<file path="config.mk">
export PLATFORM = ihp-sg13g2
export DESIGN_NAME = mult_pipe_axis
export DESIGN_NICKNAME = d
export VERILOG_FILES = /design/src/rtl/mult_pipe_axis.sv
export SDC_FILE = /design/constraint.sdc
export NUM_CORES = 2
export LEC_CHECK = 0
export BUFFER_PORTS_ARGS = -buffer_cell sg13g2_buf_2
export CORE_MARGIN = 22
export CORE_UTILIZATION = 34
export DETAILED_ROUTE_END_ITERATION = 10
export SYNTH_ARGS = -nofsm -noshare
export SYNTH_HDL_FRONTEND = slang
export SYNTH_SLANG_ARGS = --single-unit
</file>
<file path="constraint.sdc">
create_clock -name clk -period 7.7 [get_ports clk]
set_clock_uncertainty 0.15 [all_clocks]
set_input_delay 0.77 -clock clk [delete_from_list [all_inputs] [get_ports clk]]
set_output_delay 0.77 -clock clk [all_outputs]
set_load 0.02 [all_outputs]
</file>
<file path="src/rtl/mult_pipe_axis.sv">
// mult_pipe_axis: pipelined A_W x B_W multiplier with AXI-Stream style
// valid/ready on both sides, a sideband tag and a selectable output window.
//
// Optional feature macro: MULT_PIPE_ROUND_EN
//   defined   -> round half up: (P + 2^(SHIFT-1)) windowed at [SHIFT +: OUT_W]
//   undefined -> plain truncation, no rounding adder
//
// Handshake: a beat moves on a rising edge where valid and ready are both
// high. The whole pipe advances on ce = ~m_axis_tvalid | m_axis_tready, and
// s_axis_tready is exactly ce. Once m_axis_tvalid is high, data and tag stay
// frozen until m_axis_tready is seen high.
//
// Stage map: stage 1 holds the registered operands. Stage 2 holds the
// windowed product. Stages 3..LAT are plain delay registers that the tools
// may retime back into the multiplier. Stage LAT drives the m_axis_* ports.
module mult_pipe_axis #(
  parameter int A_W    = 32,
  parameter int B_W    = 32,
  parameter int SIGNED = 0,
  parameter int LAT    = 6,
  parameter int OUT_W  = 64,
  parameter int SHIFT  = 0,
  parameter int TAG_W  = 8
) (
  input  logic             clk,
  input  logic             rstn,
  input  logic             s_axis_tvalid,
  output logic             s_axis_tready,
  input  logic [A_W-1:0]   s_axis_tdata_a,
  input  logic [B_W-1:0]   s_axis_tdata_b,
  input  logic [TAG_W-1:0] s_axis_ttag,
  output logic             m_axis_tvalid,
  input  logic             m_axis_tready,
  output logic [OUT_W-1:0] m_axis_tdata,
  output logic [TAG_W-1:0] m_axis_ttag,
  output logic             busy
);

`ifdef MULT_PIPE_ROUND_EN
  // One extra bit so the rounding carry out of the full product is kept.
  localparam int P_W = A_W + B_W + 1;
`else
  localparam int P_W = A_W + B_W;
`endif

  logic                 w_ce;
  logic [LAT:1]         r_v;
  logic [A_W-1:0]       r_a;
  logic [B_W-1:0]       r_b;
  logic [TAG_W-1:0]     r_tag [1:LAT];
  logic [OUT_W-1:0]     r_d   [2:LAT];
  logic [P_W-1:0]       w_ext_a;
  logic [P_W-1:0]       w_ext_b;
  logic [P_W-1:0]       w_prod;
  logic [OUT_W-1:0]     w_win;

  // Global enable: the pipe moves unless the output is holding an unconsumed beat.
  assign w_ce          = ~r_v[LAT] | m_axis_tready;
  assign s_axis_tready = w_ce;

  // Operand extension: sign bit replicated only for signed operation.
  assign w_ext_a = {{(P_W - A_W){(SIGNED != 0) & r_a[A_W-1]}}, r_a};
  assign w_ext_b = {{(P_W - B_W){(SIGNED != 0) & r_b[B_W-1]}}, r_b};

  // Low P_W bits of the extended product equal the two's-complement product.
  assign w_prod = w_ext_a * w_ext_b;

`ifdef MULT_PIPE_ROUND_EN
  // Half an output LSB; zero when nothing is dropped, so SHIFT = 0 is pure truncation.
  localparam logic [P_W-1:0] RND =
    (SHIFT > 0) ? (P_W'(1) << ((SHIFT > 0) ? SHIFT - 1 : 0)) : '0;
  logic [P_W-1:0] w_sum;
  assign w_sum = w_prod + RND;
  assign w_win = OUT_W'(w_sum >> SHIFT);
`else
  assign w_win = OUT_W'(w_prod >> SHIFT);
`endif

  // Valid chain: stage 1 takes s_axis_tvalid, every stage shifts only on ce.
  always_ff @(posedge clk or negedge rstn) begin
    if (!rstn) begin
      r_v <= '0;
    end else if (w_ce) begin
      r_v <= {r_v[LAT-1:1], s_axis_tvalid};
    end
  end

  // Stage 1 operand registers, loaded on every enabled edge (idle or not).
  always_ff @(posedge clk or negedge rstn) begin
    if (!rstn) begin
      r_a <= '0;
      r_b <= '0;
    end else if (w_ce) begin
      r_a <= s_axis_tdata_a;
      r_b <= s_axis_tdata_b;
    end
  end

  // Tag delay line, kept in lock-step with the valid chain.
  always_ff @(posedge clk or negedge rstn) begin
    if (!rstn) begin
      for (int i = 1; i <= LAT; i++) r_tag[i] <= '0;
    end else if (w_ce) begin
      r_tag[1] <= s_axis_ttag;
      for (int i = 2; i <= LAT; i++) r_tag[i] <= r_tag[i-1];
    end
  end

  // Product stages: stage 2 captures the windowed product, later stages delay it.
  always_ff @(posedge clk or negedge rstn) begin
    if (!rstn) begin
      for (int i = 2; i <= LAT; i++) r_d[i] <= '0;
    end else if (w_ce) begin
      r_d[2] <= w_win;
      for (int i = 3; i <= LAT; i++) r_d[i] <= r_d[i-1];
    end
  end

  assign m_axis_tvalid = r_v[LAT];
  assign m_axis_tdata  = r_d[LAT];
  assign m_axis_ttag   = r_tag[LAT];
  assign busy          = |r_v;

endmodule
</file>
==> summary.txt <==
STA
------------------------------------------------------------------------
Final worst-path cycle share ..............................       86.13%
Final count of pins violating max slew ....................            0
Final-report hold violation count .........................            0
Shortest clock period the worst path allows after layout ..      6632 ps
Final count of negative-setup-slack endpoints .............            0
Pins over their fanout limit ..............................            0
Actual slew at the worst max-slew pin .....................     477.4 ps
Max Clock Freq ............................................    150.8 MHz
Worst slew margin .........................................       80.96%
Unrepaired setup endpoints after global routing ...........           no
Setup Total Neg Slack .....................................         0 ps

GLOBAL ROUTING
------------------------------------------------------------------------
Number of global-route vias before repair .................       57,093
Antenna violations before repair ..........................            2
Congestion Overflow GR ....................................            0
Pin count of the biggest net entering global routing ......            9
Wire length of the first global-routing pass ..............   388,600 um
GRT Overall Usage .........................................       8.045%

LOGIC SYNTHESIS
------------------------------------------------------------------------
Total nets after synthesis ................................        9,525
Yosys warning count .......................................            1
Count of different cell masters after synthesis ...........           36
Synthesized instance count ................................        9,449
Avg Synthesized Cell Area .................................   12.36 um^2
Post-synth design cell area ...............................  0.1168 mm^2
Synthesized flop and latch total ..........................          438
Proportion of synthesized chip area in sequential cells ...       18.37%

ROUTE
------------------------------------------------------------------------
DRC viols .................................................            0
1st-pass router iterations ................................            5
Number of nets with antenna violations after routing ......            0
Count of vias placed by the detailed router ...............       61,090
Final Routed Wirelength ...................................   259,700 um
Number of DRC markers in iteration 0 ......................        4,267
Average vias per placed instance ..........................        6.622
Average detailed-routed wire length per instance ..........     28.15 um

PLACED DESIGN
------------------------------------------------------------------------
Count of input and output buffers .........................          150
GPL Wtd Cong ..............................................       0.4943
Post-DP HPWL ..............................................   220,200 um

CLOCK NETWORK
------------------------------------------------------------------------
Maximum level of the CTS H-tree ...........................            3
Clock insertion delay at the later pin of the skew report .       330 ps
Number of buffers created by CTS ..........................           64
Largest buffer count on any clock path ....................            3
Root Driver ...............................................       buf_16
CTS tree ..................................................         done
Total of hold buffers inserted after clock tree synthesis .            0
Total setup buffers inserted after CTS ....................            0
Num Clock Sinks ...........................................          438
Post-cts gate resize count ................................            0
Worst-path clk slew .......................................        30 ps

LAYOUT
------------------------------------------------------------------------
Area Growth Syn to Fin ....................................      -2.013%
Number of diodes ..........................................            0
Register area ............................................. 0.02146 mm^2
Proportion of layout cells with a drive suffix above 1 ....       2.688%
Layout Nets ...............................................        9,301
Fill cells ................................................       22,550
Area of the multi-input gates ............................. 0.08238 mm^2

CRITICAL PATH
------------------------------------------------------------------------
Nature of the critical path endpoint ......................    flip-flop
Cell with the largest stage delay on the worst path .......        or4_1
Req. time, crit path ......................................      7730 ps
Largest driver fanout on the critical path ................            8
Data arrival time of the worst path .......................      6660 ps
Max stage delay on crit path ..............................       290 ps
Dominant cell type by count on the critical path ..........        buf_1
Worst Setup Path Type ..................................... flip-flop to flip-flop
Startpoint Class ..........................................    flip-flop

JOB
------------------------------------------------------------------------
Max-capacitance violation count ...........................            0

FLOORPLAN
------------------------------------------------------------------------
Number of cell rows .......................................          154
Horizontal extent of the die ..............................     630.1 um
Die footprint .............................................  0.3971 mm^2
Placeable core area .......................................  0.3409 mm^2
Effective utilization at floorplan ........................       34.27%
Die Span Y ................................................     630.1 um
I/O pin cnt ...............................................          151
Tapcell Cnt ...............................................            0

STATUS
------------------------------------------------------------------------
Outcome ................................................... finished clean

MIN PATH
------------------------------------------------------------------------
Min-delay worst type ...................................... flip-flop to flip-flop

==> stage by stage <==
step / setup slack (ps) / cell area (um^2) / hold slack, ps / cells / utilization, %
2_1_floorplan: 3074 / 116800 / 112.1 / 9449 / -
3_3_place_gp: 1275 / 111500 / 122.4 / 9159 / 32.71
3_5_place_dp: 1270 / 111500 / 126.5 / 9159 / 32.71
4_1_cts: 1231 / 114500 / 122.7 / 9226 / 33.58
5_1_grt: 502.9 / 114500 / 98.54 / 9226 / 33.58
6_report: 1068 / 114500 / 129.3 / 9226 / 33.58
==> layout make-up <==
class	count	area share, %
sequential	438	18.75
timing repair buffer	882	5.870
inverter	173	0.8227
clock buffer	65	2.576
clock inverter	2	0.009511
multi-input combinational	7666	71.97
==> state kept, by name, summed over array words and instances, names as in the netlist <==
signal        count
m_axis_tdata     64
m_axis_ttag       8
r_a              32
r_b              32
r_d             256
r_tag            40
r_v               6
==> synthesized netlist by cell type <==
cell | instances | area share [%]
a21o_1 | 226 | 2.5
a21oi_1 | 481 | 3.7
a21oi_2 | 6 | 0.075
a221oi_1 | 58 | 0.72
a22oi_1 | 236 | 2.2
and2_1 | 228 | 1.8
and3_1 | 55 | 0.60
and4_1 | 29 | 0.36
buf_1 | 703 | 4.4
buf_16 | 4 | 0.16
buf_2 | 174 | 1.4
buf_4 | 187 | 2.3
buf_8 | 104 | 2.1
dfrbpq_1 | 438 | 18
inv_1 | 173 | 0.81
mux2_1 | 400 | 6.2
nand2_1 | 1587 | 9.9
nand2_2 | 2 | 0.019
nand2b_1 | 149 | 1.2
nand3_1 | 158 | 1.2
nand3b_1 | 30 | 0.33
nand4_1 | 256 | 2.4
nor2_1 | 530 | 3.3
nor2_2 | 1 | 0.0093
nor2b_1 | 116 | 0.90
nor2b_2 | 1 | 0.011
nor3_1 | 98 | 0.76
nor3_2 | 3 | 0.042
nor4_1 | 39 | 0.36
nor4_2 | 1 | 0.019
o21ai_1 | 834 | 6.5
or2_1 | 214 | 1.7
or3_1 | 50 | 0.54
or4_1 | 9 | 0.11
xnor2_1 | 1425 | 18
xor2_1 | 444 | 5.5
==> layer usage <==
metal	GRT usage (%)	wire [um]
Metal5	0	325
Metal4	0.4390	17480
Metal2	18.95	124200
Metal3	13.32	117600
==> critical path: cells and delay by family (launching register included) <==
| kind | cells | cell delay [ps] |
|---|---|---|
| flops | 1 | 250 |
| xor+xnor | 7 | 1100 |
| buf+inv | 7 | 1400 |
| compound gates | 13 | 2270 |
| simple gates | 8 | 1290 |
==> kinds of logic (layout without fill, tap and decap cells) <==
| kind of cell | count (synthesis) | after routing | synth area share [%] |
|---|---|---|---|
| multiplexers | 400 | 400 | 6.214 |
| AO/OA/AOI/OAI | 1841 | 1841 | 15.66 |
| buffers and inverters | 1345 | 1122 | 11.11 |
| AND/OR/NAND/NOR | 3556 | 3556 | 25.42 |
| XOR/XNOR | 1869 | 1869 | 23.23 |
| flip-flops | 438 | 438 | 18.37 |
==> cells in the final DEF, fill, tap and decap left out, types with 175 or more instances in the layout <==
cell / instances
buf_1: 713
a22oi_1: 236
o21ai_1: 834
nor2_1: 530
xor2_1: 444
inv_1: 175
a21oi_1: 481
mux2_1: 400
xnor2_1: 1425
nand4_1: 256
nand2_1: 1587
a21o_1: 226
and2_1: 228
dfrbpq_1: 438
or2_1: 214
==> path summary, 6_finish.rpt <==
path	start	endpoint	slack, ps	cells after the start
max reg2reg	r_a[4]$_DFFE_PN0P_	r_d[309]$_DFFE_PN0P_	1070	35
max in group asynchronous	rstn	m_axis_tdata[24]$_DFFE_PN0P_	4860	10
max	r_a[4]$_DFFE_PN0P_	r_d[309]$_DFFE_PN0P_	1070	35
min	r_d[279]$_DFFE_PN0P_	r_d[279]$_DFFE_PN0P_	130	2
min in group asynchronous	rstn	m_axis_tdata[61]$_DFFE_PN0P_	550	1
min reg2reg	r_d[279]$_DFFE_PN0P_	r_d[279]$_DFFE_PN0P_	130	2
Power is not shown: default switching activity piles up to over one toggle a cycle in this logic, so the estimate is an artifact.
